### src/rtl/irq_pkg.sv
// Shared types and default sizing for the IRQ acceptance controller.
package irq_pkg;

    localparam int IRQ_NUM_DEF      = 8;
    localparam int IRQ_VEC_BASE_DEF = 64;
    localparam int IRQ_VEC_W_DEF    = 8;

    typedef enum logic [2:0] {
        ST_IDLE    = 3'd0,
        ST_CPU_REQ = 3'd1,
        ST_DTC_REQ = 3'd2,
        ST_CPU_ACK = 3'd3,
        ST_DTC_ACK = 3'd4
    } irq_acc_state_t;

endpackage

### src/rtl/irq_prio_enc.sv
// Lowest-index-wins priority encoder with a valid flag.
module irq_prio_enc #(
    parameter int N     = 8,
    parameter int IDX_W = $clog2(N)
) (
    input  logic [N-1:0]     req,
    output logic             valid,
    output logic [IDX_W-1:0] idx
);

    // Scan from the top down so the lowest set index is the last one written.
    always_comb begin
        valid = |req;
        idx   = {IDX_W{1'b0}};
        for (int i = N - 1; i >= 0; i--) begin
            idx = req[i] ? IDX_W'(i) : idx;
        end
    end

endmodule

### src/rtl/irq_accept_ctrl.sv
// Interrupt acceptance controller: fixed-priority arbitration, CPU req/ack and DTC hand-off.
// Optional DTC path is built only when IRQ_ACCEPT_DTC_EN is defined.
module irq_accept_ctrl
    import irq_pkg::*;
#(
    parameter int NUM_IRQ  = IRQ_NUM_DEF,
    parameter int VEC_BASE = IRQ_VEC_BASE_DEF,
    parameter int VEC_W    = IRQ_VEC_W_DEF
) (
    input  logic                       clk,
    input  logic                       rst,
    input  logic [NUM_IRQ-1:0]         irq_flag,
    input  logic [NUM_IRQ-1:0]         irq_enable,
    input  logic [NUM_IRQ-1:0]         dtc_enable,
    input  logic                       cpu_int_mask,
    input  logic                       cpu_int_ack,
    input  logic                       dtc_done,
    output logic                       int_req,
    output logic [VEC_W-1:0]           int_vec,
    output logic                       dtc_req,
    output logic                       exc_handling,
    output logic                       dtc_activate,
    output logic [$clog2(NUM_IRQ)-1:0] active_id,
    output logic                       busy
);

    localparam int ID_W = $clog2(NUM_IRQ);

    irq_acc_state_t   state_q, state_d;
    logic [ID_W-1:0]  active_id_q, active_id_d;
    logic             int_req_q, int_req_d;
    logic [VEC_W-1:0] int_vec_q, int_vec_d;
    logic             dtc_req_q, dtc_req_d;
    logic             exc_handling_q, exc_handling_d;
    logic             dtc_activate_q, dtc_activate_d;
    logic             busy_q, busy_d;

    logic [NUM_IRQ-1:0] elig_s;
    logic               win_valid_s;
    logic [ID_W-1:0]    win_id_s;

    function automatic logic [VEC_W-1:0] vec_of(input logic [ID_W-1:0] id);
        return VEC_W'(VEC_BASE) + VEC_W'(id);
    endfunction

`ifdef IRQ_ACCEPT_DTC_EN
    // A DTC-routed channel stays eligible while the CPU is masked.
    assign elig_s = irq_flag & irq_enable & (dtc_enable | {NUM_IRQ{~cpu_int_mask}});
`else
    logic dtc_unused_s;
    assign dtc_unused_s = ^{dtc_enable, dtc_done};
    assign elig_s = irq_flag & irq_enable & {NUM_IRQ{~cpu_int_mask}};
`endif

    irq_prio_enc #(
        .N     (NUM_IRQ),
        .IDX_W (ID_W)
    ) u_prio (
        .req   (elig_s),
        .valid (win_valid_s),
        .idx   (win_id_s)
    );

    // Next-state logic; outputs are derived from the next state so they register cleanly.
    always_comb begin
        state_d     = state_q;
        active_id_d = active_id_q;
        case (state_q)
            ST_IDLE: begin
                if (win_valid_s) begin
                    active_id_d = win_id_s;
`ifdef IRQ_ACCEPT_DTC_EN
                    state_d = dtc_enable[win_id_s] ? ST_DTC_REQ : ST_CPU_REQ;
`else
                    state_d = ST_CPU_REQ;
`endif
                end else begin
                    state_d = ST_IDLE;
                end
            end
            ST_CPU_REQ: begin
                if (cpu_int_ack) begin
                    state_d = ST_CPU_ACK;
                end else if (!irq_flag[active_id_q] || !irq_enable[active_id_q] || cpu_int_mask) begin
                    state_d = ST_IDLE;
                end else begin
                    state_d = ST_CPU_REQ;
                end
            end
            ST_CPU_ACK: state_d = ST_IDLE;
`ifdef IRQ_ACCEPT_DTC_EN
            ST_DTC_REQ: state_d = dtc_done ? ST_DTC_ACK : ST_DTC_REQ;
            ST_DTC_ACK: state_d = ST_IDLE;
`endif
            default: state_d = ST_IDLE;
        endcase

        int_req_d      = (state_d == ST_CPU_REQ);
        int_vec_d      = int_req_d ? vec_of(active_id_d) : {VEC_W{1'b0}};
        exc_handling_d = (state_d == ST_CPU_ACK);
        busy_d         = (state_d != ST_IDLE);
`ifdef IRQ_ACCEPT_DTC_EN
        dtc_req_d      = (state_d == ST_DTC_REQ);
        dtc_activate_d = (state_d == ST_DTC_ACK);
`else
        dtc_req_d      = 1'b0;
        dtc_activate_d = 1'b0;
`endif
    end

    // State and output registers; reset drops any in-flight request.
    always_ff @(posedge clk or posedge rst) begin
        if (rst) begin
            state_q        <= ST_IDLE;
            active_id_q    <= {ID_W{1'b0}};
            int_req_q      <= 1'b0;
            int_vec_q      <= {VEC_W{1'b0}};
            dtc_req_q      <= 1'b0;
            exc_handling_q <= 1'b0;
            dtc_activate_q <= 1'b0;
            busy_q         <= 1'b0;
        end else begin
            state_q        <= state_d;
            active_id_q    <= active_id_d;
            int_req_q      <= int_req_d;
            int_vec_q      <= int_vec_d;
            dtc_req_q      <= dtc_req_d;
            exc_handling_q <= exc_handling_d;
            dtc_activate_q <= dtc_activate_d;
            busy_q         <= busy_d;
        end
    end

    assign int_req      = int_req_q;
    assign int_vec      = int_vec_q;
    assign dtc_req      = dtc_req_q;
    assign exc_handling = exc_handling_q;
    assign dtc_activate = dtc_activate_q;
    assign active_id    = active_id_q;
    assign busy         = busy_q;

endmodule

### config.mk
export PLATFORM = ihp-sg13g2
export DESIGN_NAME = irq_accept_ctrl
export DESIGN_NICKNAME = d
export VERILOG_FILES = /design/src/rtl/irq_pkg.sv /design/src/rtl/irq_prio_enc.sv /design/src/rtl/irq_accept_ctrl.sv
export SDC_FILE = /design/constraint.sdc
export NUM_CORES = 1
export LEC_CHECK = 0
export ABC_AREA = 1
export ABC_CLOCK_PERIOD_IN_PS = 1000
export CAP_MARGIN = 40
export CORE_AREA = 18 18 81 84
export DETAILED_ROUTE_END_ITERATION = 8
export DIE_AREA = 0 0 99 102
export DONT_BUFFER_PORTS = 1
export GPL_TIMING_DRIVEN = 0
export SLEW_MARGIN = 20
export SYNTH_ARGS = -nofsm -noshare
export SYNTH_HDL_FRONTEND = slang
export SYNTH_SLANG_ARGS = --single-unit
### constraint.sdc
create_clock -name clk -period 1 [get_ports clk]
set_clock_uncertainty 0.2 [all_clocks]
set_input_delay 0.1 -clock clk [delete_from_list [all_inputs] [get_ports clk]]
set_output_delay 0.1 -clock clk [all_outputs]
set_load 0.05 [all_outputs]
==> results.md, run 1 <==
- Layout area overhead: 15.4%
- Inst Count DP: 94
- CP max FO: 7
- Critical Path RT: about 0.82 ns
- Wl on Metal2: ~1400 um
- Total GRT Usage: under 10%
- Max Used Layer: Metal4
- CTS Buf Count: 3
- Int Pwr: a little under 1 mW
- CTS root buffer: buf_2
- Post-synth cell types: 20
- TritonCTS clock tree: built
- Register share of total power: roughly 64%
- Post-synthesis cell count: 88
- H-Tree Depth: 1
- Simple-gate share of the synthesized area: ~44%
- Count of warnings emitted by yosys: 1
- PD cells: approximately 1300 nW/um^2
- Sw frac: 41.2%
- Max-fanout violation count: 0
- TAP cells: 0
- Antenna cells: 0
- DRT iter0 DRCs: just under 90
- Row count: 17
- GRT overflow: 0
- Length in cells of the worst reg-to-reg path: 8
- Routed wl Metal4: approximately 51 um
- Register area share after synthesis: between 30 and 40%
- Number of port buffers: 0
- Setup crit end kind: register
- Total I/O pin count: 45
- CP Cell Sequence: nand3_1, nand3_1, nand2_1, nand2_1, nand3_1, nand2_2, nand2_2, nor2b_1
- First-pass GRT wire length: 4000 um
- Drt drc: 0
- Vias/cell: about 5.4
- Hold Violations, Final: 3
- Launching point of the worst reg2reg path: active_id[0]
- Clk buf depth: 2
- Post-synthesis xor/xnor area fraction: 0%
- Mux cell area share after synthesis: 0%
- Design area: ~1300 um^2
- R2R setup slack: -0.24 ns
- Worst Hold Class: in2reg
- Combinational family with the most area after synthesis: simple AND/OR/NAND/NOR gates
- # setup viols final: 8
- Chip height: 102 um
- CTS Hold Bufs: 4
- Share of layout cells above drive strength 1: a little over a quarter
- Net switching power: a little under 0.7 mW
- Avg Cell Area, Syn: between 10 and 15 um^2
- Worst hold margin: -0.0245 ns
- WL/cell: between 20 and 25 um
- Final ANT Viol Nets: 0
- Worst-path cell with the longest stage delay: dfrbpq_2
- Die area: just over 10,000 um^2
- Failing checks: hold timing, setup timing
- #FFs+latches synth: 9
- Max IR drop VDD: roughly 2.0 mV
- GPL Wtd Cong: 0.511
- Initial antenna violation count: 0
- Clk slew on worst S/H paths: ~0.050 ns
- Compound-gate portion of the synthesized area: just under 6%
- Synthesized cell area: 1130 um^2
- Min Tclk post-route: approximately 1.2 ns
- Dpl ws: -0.217 ns
- Pwr Total: roughly 1.6 mW
- Fmax: between 800 and 900 MHz
- Crit path max-delay family: simple AND/OR/NAND/NOR gates
- CTS Sinks: 9
- Most used cell, CP: nand3_1
- Hold path endpoint: active_id[2]
- Die W: slightly below 100 um
- CP Class: reg2reg
- Final Slew Violations: 0
- Crit share post-route: 124%
- Worst-skew pair later-pin latency: ~0.15 ns
- Starting Density: roughly 28%
- WL final: 2530 um
- Non-filler cells, final: around 110
- Comb pwr share: between 20 and 30%
- Critical Path AT: around 1.1 ns
- Max-Cap Viols: 0
- Hold Startpoint: cpu_int_mask
- Worst path bufs/invs: 0
- Post-DP HPWL: approximately 2200 um
- Cell leakage power: ~170 nW
- Actual slew at the worst max-slew pin: ~0.26 ns
- Core area: ~4000 um^2
- Fillers: 278
- RSZ-0062 raised after global routing: true
- Metal3 wire length: approximately 1100 um
- Number of global-route vias before repair: slightly below 600
- Worst Setup Slack, final: -0.244 ns
- Fin nets: 135
- Status: finished with violations
- Clk pwr share: 8.1%
- R2R Path End: int_vec[1]
- Worst slew margin: 89.7%
- Type of origin of the critical path: register
- Placed cell area: about 1200 um^2
- Critical Path Max Stage Delay: about 0.32 ns
- TritonRoute pass-1 iters: 4
- Pin count of the biggest net entering global routing: 9
- Vias: ~570
- Hold-critical path depth: 4
-- synth_stat cells --
library cell,count,area share [%]
nand2_1,20,13
nand3_1,16,13
dfrbpq_1,9,39
nand2_2,8,7.7
buf_1,7,4.5
inv_1,7,3.4
nor2_2,4,3.9
nor2b_1,3,2.4
a21oi_2,2,2.6
inv_2,2,1.3
a21o_1,1,1.1
a21o_2,1,1.3
and2_1,1,0.80
inv_4,1,0.96
nand2b_1,1,0.80
nand3b_1,1,1.1
nor2b_2,1,1.1
nor3_1,1,0.80
o21ai_1,1,0.80
tielo,1,0.64
-- flip-flops by register name, indices dropped and copies added, names as in the netlist --
| name | flops |
|---|---|
| active_id | 3 |
| int_vec | 4 |
| exc_handling | 1 |
| busy | 1 |
-- tightest hold or removal path, cell delays in order --
cell     delay (ns)
nor2_2         0.02
nor2b_2        0.09
inv_2          0.04
a21oi_2        0.05
-- per-stage QoR --
| stage | util, % | hold slack, ns | setup TNS (ns) |
|---|---|---|---|
| after detailed placement | 29.4 | 0.0434 | -1.12 |
| after global routing | 32.5 | -0.0184 | -1.73 |
| after floorplan | - | 0.0263 | -0.317 |
| after CTS | 32.5 | -0.0276 | -1.20 |
| after global placement | 29.2 | 0.0400 | -1.02 |
| final | 32.5 | -0.0245 | -1.25 |
-- per-layer routing --
metal	track usage, %	up-vias
Metal1	-	308
Metal2	9.69	251
Metal3	5.50	10
Metal4	0	0
Metal5	0	-
-- power by group through the flow --
stage	logic (mW)	clock network [mW]	registers [mW]
finish	0.460	0.132	1.04
global route	0.515	0.151	1.06
CTS	0.459	0.136	1.05
detailed placement	0.426	0	1.05
global placement	0.417	0	1.05
floorplan	0.365	0	1.01
-- placed cells by master (no fill, tap or decap) --
| cell | instances |
|---|---|
| and2_1 | 1 |
| nand3b_1 | 1 |
| inv_2 | 2 |
| o21ai_1 | 1 |
| dlygate4sd3_1 | 4 |
| dfrbpq_1 | 4 |
| nand2_1 | 20 |
| nand2_2 | 8 |
| dfrbpq_2 | 5 |
| a21o_2 | 1 |
| nor3_1 | 1 |
| nor2_2 | 4 |
| nor2b_2 | 1 |
| buf_1 | 10 |
| a21o_1 | 1 |
| tielo | 6 |
| inv_4 | 1 |
| nand3_1 | 16 |
| a21oi_2 | 2 |
| nor2b_1 | 3 |
| inv_1 | 8 |
| buf_2 | 4 |
| nand2b_1 | 1 |
-- what timing repair did --
action,CTS,global route
endpoints found under the hold margin,9,2
pin swaps,5,5
endpoints found under the setup margin,9,8
gates cloned,0,0
resized for setup,2,0
setup buffers,3,1
-- cell families after synthesis --
family                 count (synthesis)
buffers and inverters                 17
and+or+nand+nor                       56
DFF                                    9
AOI/OAI and AO/OA                      5
other                                  1
-- cell type report --
class,count,area (um^2),share of cell area [%]
timing repair buffer,8,94.3,7.24
sequential,9,450,34.5
clock buffer,3,27.2,2.09
buffer,7,52.6,4.04
inverter,10,63.5,4.87
multi-input combinational,61,566,43.5
tie,6,43.5,3.34
clock inverter,1,5.44,0.418
-- worst max-delay path by stage --
| stage | startpoint | endpoint | slack (ns) | cells past startpoint |
|---|---|---|---|---|
| after detailed placement | active_id[0] | int_vec[0] | -0.22 | 8 |
| after CTS | active_id[0] | int_vec[1] | -0.24 | 8 |
| after global routing | active_id[0] | int_vec[1] | -0.32 | 8 |
| after floorplan | active_id[0] | int_vec[0] | -0.08 | 8 |
| final | active_id[0] | int_vec[1] | -0.24 | 8 |
| after global placement | active_id[0] | int_vec[0] | -0.21 | 8 |
Power figures use the tool's default switching activity.
==> inputs of run 2 (changes only) <==
CELL_PAD_IN_SITES_DETAIL_PLACEMENT = 0   (was default)
CELL_PAD_IN_SITES_GLOBAL_PLACEMENT = 1   (was default)
PLACE_DENSITY_LB_ADDON = 0.1   (was default)
==> results.md, run 2 (synthesized netlist as in run 1, its figures left out) <==
- Status: finished with violations
- Failing checks: hold timing, setup timing
- Pin count of the biggest net entering global routing: 9 (unchanged)
- Actual slew at the worst max-slew pin: 0.266 ns (+0.00848 ns)
- Total I/O pin count: 45 (unchanged)
- WL final: 2560 um (+0.95%)
- Drt drc: 0 (unchanged)
- Inst Count DP: 94 (unchanged)
- Chip height: 102 um (unchanged)
- Core area: 4010 um^2 (unchanged)
- Critical Path Max Stage Delay: 0.32 ns (about the same)
- CTS Buf Count: 3 (unchanged)
- Cell leakage power: 170 nW (-2.1%)
- Vias: 540 (-5.1%)
- Most common cell after layout, fill and taps aside: nand2_1
- Worst Hold Class: in2reg
- Worst hold margin: -0.0177 ns (+0.00684 ns)
- Max reg flops: 4 (unchanged)
- Most used cell, CP: nand3_1
- CTS Sinks: 9 (unchanged)
- Final Slew Violations: 0 (unchanged)
- CP Cell Sequence: nand3_1, nand3_1, nand2_1, nand2_1, nand3_1, nand2_2, nand2_2, nor2b_1
- Fin nets: 137 (+1.5%)
- Reg area: 448 um^2 (-0.40%)
- # setup viols final: 8 (unchanged)
- Starting Density: 28.1% (unchanged)
- Clk buf depth: 2 (unchanged)
- Pwr Total: 1.65 mW (+0.79%)
- Fmax: 812 MHz (+1.1%)
- Initial antenna violation count: 0 (unchanged)
- PD cells: 1250 nW/um^2 (-0.33%)
- Critical Path AT: 1.07 ns (about the same)
- Vias/cell: 5.05 (-6.9%)
- Fillers: 292 (+5.0%)
- Final ANT Viol Nets: 0 (unchanged)
- Antenna cells: 0 (unchanged)
- Area of the multi-input gates: 566 um^2 (unchanged)
- Max-fanout violation count: 0 (unchanged)
- Clk slew on worst S/H paths: 0.05 ns (about the same)
- Setup crit end kind: register
- Max-Cap Viols: 0 (unchanged)
- TAP cells: 0 (unchanged)
- Crit share post-route: 123% (-1.3 points)
- TritonRoute pass-1 iters: 3 (-1)
- WL/cell: 23.9 um (-0.94%)
- TritonCTS clock tree: built
- RSZ-0062 raised after global routing: true
- Worst-skew pair later-pin latency: 0.16 ns (about the same)
- Die W: 99 um (unchanged)
- DRT iter0 DRCs: 22 (-75%)
- Commonest cells after routing, fill and taps aside: nand2_1, nand3_1, buf_1
- Number of port buffers: 0 (unchanged)
- Worst-path cell with the longest stage delay: dfrbpq_2
- Die area: 10,100 um^2 (unchanged)
- Critical Path RT: 0.84 ns (+0.02 ns)
- Hold Violations, Final: 4 (+1)
- First-pass GRT wire length: 4030 um (+0.90%)
- R2R setup slack: -0.23 ns (about the same)
- CTS root buffer: buf_2
- Worst slew margin: 89.4% (-0.34 points)
- Share of layout cells above drive strength 1: 26.2% (-0.50 points)
- Row count: 17 (unchanged)
- Worst Setup Slack, final: -0.231 ns (+0.0132 ns)
- H-Tree Depth: 1 (unchanged)
- Number of global-route vias before repair: 575 (-3.4%)
- CTS Hold Bufs: 4 (unchanged)
- Post-DP HPWL: 2200 um (+1.5%)
- Non-filler cells, final: 107 (+1.9%)
- GPL Wtd Cong: 0.478 (-6.5%)
- Max IR drop VDD: 10.1 mV (+410%)
- Type of origin of the critical path: register
- Min Tclk post-route: 1.23 ns (-0.0132 ns)
- Total GRT Usage: 3.78% (+0.083 points)
- CP max FO: 7 (unchanged)
- GRT overflow: 0 (unchanged)
- Layout area overhead: 16.7%
- CP Class: reg2reg
==> run 2: cell types whose count changed in the layout (fill, tap and decap cells not counted) <==
cell,change
buf_1,+1
dfrbpq_1,+1
buf_2,+1
dfrbpq_2,-1
==> run 2: per-layer routing <==
layer | global-route usage (%) | wire [um] | vias to the layer above
Metal1 | - | - | 311
Metal2 | 10.2 | 1530 | 229
Metal3 | 5.35 | 1030 | 0
Metal4 | 0 | 0 | 0
Metal5 | 0 | 0 | -
==> run 2: report_power, final <==
group | switching, mW | internal, mW | total (mW)
logic | 0.271 | 0.204 | 0.475
clock network | 0.0744 | 0.0625 | 0.137
registers | 0.334 | 0.701 | 1.04
==> run 2: worst paths after layout <==
kind,from,to,depth (start not counted)
min in group asynchronous,rst,int_vec[6],2
min,cpu_int_mask,active_id[2],4
max reg2reg,active_id[0],int_vec[0],8
min reg2reg,active_id[1],active_id[1],2
max,active_id[0],int_vec[0],8
max in group asynchronous,rst,int_vec[0],3
==> run 2: critical path, delay by kind of cell, from the launching register on <==
| kind | cells | cell delay (ns) |
|---|---|---|
| AND/OR/NAND/NOR | 8 | 0.59 |
| flip-flops | 1 | 0.32 |
==> run 2: cell type report <==
cell class	instances	area share, %
repair buffers	10	8.40
clock inverters	1	0.413
inverters	10	4.82
clock buffers	3	2.07
multi-input cells	61	43.0
plain buffers	7	3.99
tie cells	6	3.31
flip-flops and latches	9	34.0
==> run 2: through the flow <==
| step | instance area, um^2 | TNS, ns | utilization [%] | setup slack [ns] |
|---|---|---|---|---|
| 2_1_floorplan | 1170 | -0.317 | - | -0.0833 |
| 3_3_place_gp | 1170 | -1.28 | 29.2 | -0.245 |
| 3_5_place_dp | 1180 | -1.37 | 29.4 | -0.270 |
| 4_1_cts | 1320 | -1.45 | 32.8 | -0.275 |
| 5_1_grt | 1320 | -2.11 | 32.9 | -0.365 |
| 6_report | 1320 | -1.22 | 32.9 | -0.231 |
==> run 2: repair_timing <==
item                                    4_1_cts  5_1_grt
pin swaps                                     3        4
endpoints found under the setup margin        9       12
hold endpoints to repair                      6        1
gates resized for setup                       1        1
setup buffers                                 5        0
==> inputs of run 3 (changes only) <==
BUFFER_PORTS_ARGS = -buffer_cell sg13g2_buf_2   (was default)
CORE_AREA = 18 18 84 87   (was 18 18 81 84)
DIE_AREA = 0 0 102 105   (was 0 0 99 102)
DONT_BUFFER_PORTS = default   (was 1)
==> results.md, run 3 (synthesized netlist as in run 1, its figures left out) <==
- Status: finished with violations
- Failing checks: hold timing, setup timing
- Hold-critical path depth: 3 (-1)
- Register share of total power: 42.7% (-20 points)
- R2R Path End: int_vec[1]
- Worst Hold Class: in2reg
- Setup TNS: -0.595 ns (+0.620 ns)
- Row count: 18 (+1)
- Max IR drop VDD: 9.07 mV (-10%)
- Worst Setup Slack, final: -0.144 ns (+0.0871 ns)
- GRT overflow: 0 (unchanged)
- DRT iter0 DRCs: 26 (+18%)
- Most common cell after layout, fill and taps aside: buf_2
- Die W: 102 um (+3.0%)
- RSZ-0062 raised after global routing: true
- Comb pwr share: 49.4% (+21 points)
- Hold Violations, Final: 1 (-3)
- Clk pwr share: 7.9% (-0.4 points)
- Length in cells of the worst reg-to-reg path: 9 (+1)
- Worst path bufs/invs: 1 (+1)
- Crit path max-delay family: simple AND/OR/NAND/NOR gates
- Critical Path RT: 0.83 ns (about the same)
- TritonCTS clock tree: built
- CTS Hold Bufs: 1 (-3)
- Final Slew Violations: 0 (unchanged)
- Worst slew margin: 91.2% (+1.8 points)
- TritonRoute pass-1 iters: 4 (+1)
- Clk buf depth: 2 (unchanged)
- Critical Path AT: 0.98 ns (-0.09 ns)
- CTS Sinks: 9 (unchanged)
- Fin nets: 164 (+20%)
- Total I/O pin count: 45 (unchanged)
- Layout area overhead: 37.3%
- WL final: 2670 um (+4.5%)
- Launching point of the worst reg2reg path: active_id[0]
- TAP cells: 0 (unchanged)
- Critical Path Max Stage Delay: 0.23 ns (-0.09 ns)
- Dpl ws: -0.127 ns (+0.142 ns)
- Total GRT Usage: 3.70% (-0.079 points)
- Drt drc: 0 (unchanged)
- Number of port buffers: 29 (+29)
- Share of layout cells above drive strength 1: 41.0% (+15 points)
- R2R setup slack: -0.14 ns (+0.09 ns)
- CP max FO: 6 (-1)
- Pin count of the biggest net entering global routing: 9 (unchanged)
- Fillers: 323 (+11%)
- Worst-skew pair later-pin latency: 0.16 ns (about the same)
- WL/cell: 19.9 um (-17%)
- GPL Wtd Cong: 0.481 (+0.67%)
- Chip height: 105 um (+2.9%)
- Hold path endpoint: exc_handling
- Core area: 4470 um^2 (+12%)
- Setup crit end kind: register
- Worst hold margin: -0.0619 ns (-0.0443 ns)
- Max reg flops: 4 (unchanged)
- PD cells: 1170 nW/um^2 (-6.7%)
- Actual slew at the worst max-slew pin: 0.220 ns (-0.0461 ns)
- Number of global-route vias before repair: 680 (+18%)
- CP Cell Sequence: inv_4, nand3_1, nand3_1, nand2_1, nand2_1, nand3_1, nand2_2, nand2_2, nor2b_1
- Hold Startpoint: cpu_int_ack
- Crit share post-route: 114% (-8.7 points)
- Cell leakage power: 186 nW (+9.5%)
- Clk slew on worst S/H paths: 0.06 ns (about the same)
- Initial antenna violation count: 0 (unchanged)
- Max-Cap Viols: 0 (unchanged)
- CTS root buffer: buf_2
- Antenna cells: 0 (unchanged)
- Int Pwr: 1.09 mW (+12%)
- CTS Buf Count: 3 (unchanged)
- Worst-path cell with the longest stage delay: dfrbpq_2
- Sw frac: 39.9% (-1.3 points)
- Starting Density: 25.2% (-2.9 points)
- Die area: 10,700 um^2 (+6.1%)
- Max-fanout violation count: 0 (unchanged)
- Vias/cell: 4.67 (-7.4%)
- Final ANT Viol Nets: 0 (unchanged)
- First-pass GRT wire length: 4260 um (+5.5%)
- H-Tree Depth: 1 (unchanged)
- CP Class: reg2reg
- Most used cell, CP: nand3_1
- Post-DP HPWL: 2260 um (+2.9%)
- # setup viols final: 5 (-3)
- Commonest cells after routing, fill and taps aside: buf_2, nand2_1, nand3_1
- Min Tclk post-route: 1.14 ns (-0.0871 ns)
- Net switching power: 0.721 mW (+6.3%)
- Fmax: 874 MHz (+7.6%)
- Type of origin of the critical path: register
- Vias: 626 (+16%)
## run 3: cell types whose count changed in the layout (fill, tap and decap cells not counted)
cell and delta:
buf_1 +3, buf_2 +26, buf_8 +1, dlygate4sd3_1 -3
## run 3: repair_timing
item                       4_1_cts  5_1_grt
setup endpoints to repair        6        9
hold endpoints to repair         2        1
setup buffers                    3        4
gates cloned                     0        0
pin swaps                        1        4
resized for setup                1        1
## run 3: routing by layer
metal | vias up | routed length [um] | GRT usage [%]
Metal2 | 257 | 1600 | 9.92
Metal3 | 2 | 1070 | 5.54
Metal1 | 367 | - | -
Metal5 | - | 0 | 0
Metal4 | 0 | 1 | 0
## run 3: how the worst max path moves through the flow
stage | from | endpoint | slack, ns | depth (start not counted)
global placement | active_id[0] | int_vec[0] | -0.13 | 8
CTS | active_id[0] | int_vec[1] | -0.15 | 9
detailed placement | active_id[0] | int_vec[0] | -0.13 | 8
finish | active_id[0] | int_vec[1] | -0.14 | 9
floorplan | active_id[0] | int_vec[0] | -0.08 | 8
global route | active_id[0] | int_vec[1] | -0.27 | 9
## run 3: worst min-delay path: cells and delay by family
family	cells	cell delay (ns)
buffers and inverters	2	0.10
and+or+nand+nor	1	0.07
## run 3: final cells by class
class | instances | area [um^2] | share of cell area, %
inverter | 10 | 63.5 | 4.10
buffer | 7 | 50.8 | 3.28
clock inverter | 1 | 5.44 | 0.351
multi-input combinational | 61 | 566 | 36.5
timing repair buffer | 37 | 345 | 22.2
sequential | 9 | 448 | 28.9
tie | 6 | 43.5 | 2.81
clock buffer | 3 | 27.2 | 1.76
## run 3: per-stage QoR
stage	cells	power (mW)	utilization [%]	area, um^2	hold WS (ns)
after floorplan	93	1.37	-	1170	0.0263
after global placement	122	1.61	32.1	1440	0.110
after detailed placement	123	1.61	32.2	1440	0.114
after CTS	131	1.79	33.9	1520	-0.0683
after global routing	134	1.93	34.6	1550	-0.0609
final	134	1.81	34.6	1550	-0.0619
## run 3: power groups by stage
stage | sequential, mW | combinational, mW | clock [mW]
3_5_place_dp | 0.798 | 0.812 | 0
6_report | 0.773 | 0.893 | 0.143
4_1_cts | 0.782 | 0.854 | 0.151
3_3_place_gp | 0.794 | 0.819 | 0
5_1_grt | 0.787 | 0.978 | 0.166
2_1_floorplan | 1.01 | 0.365 | 0
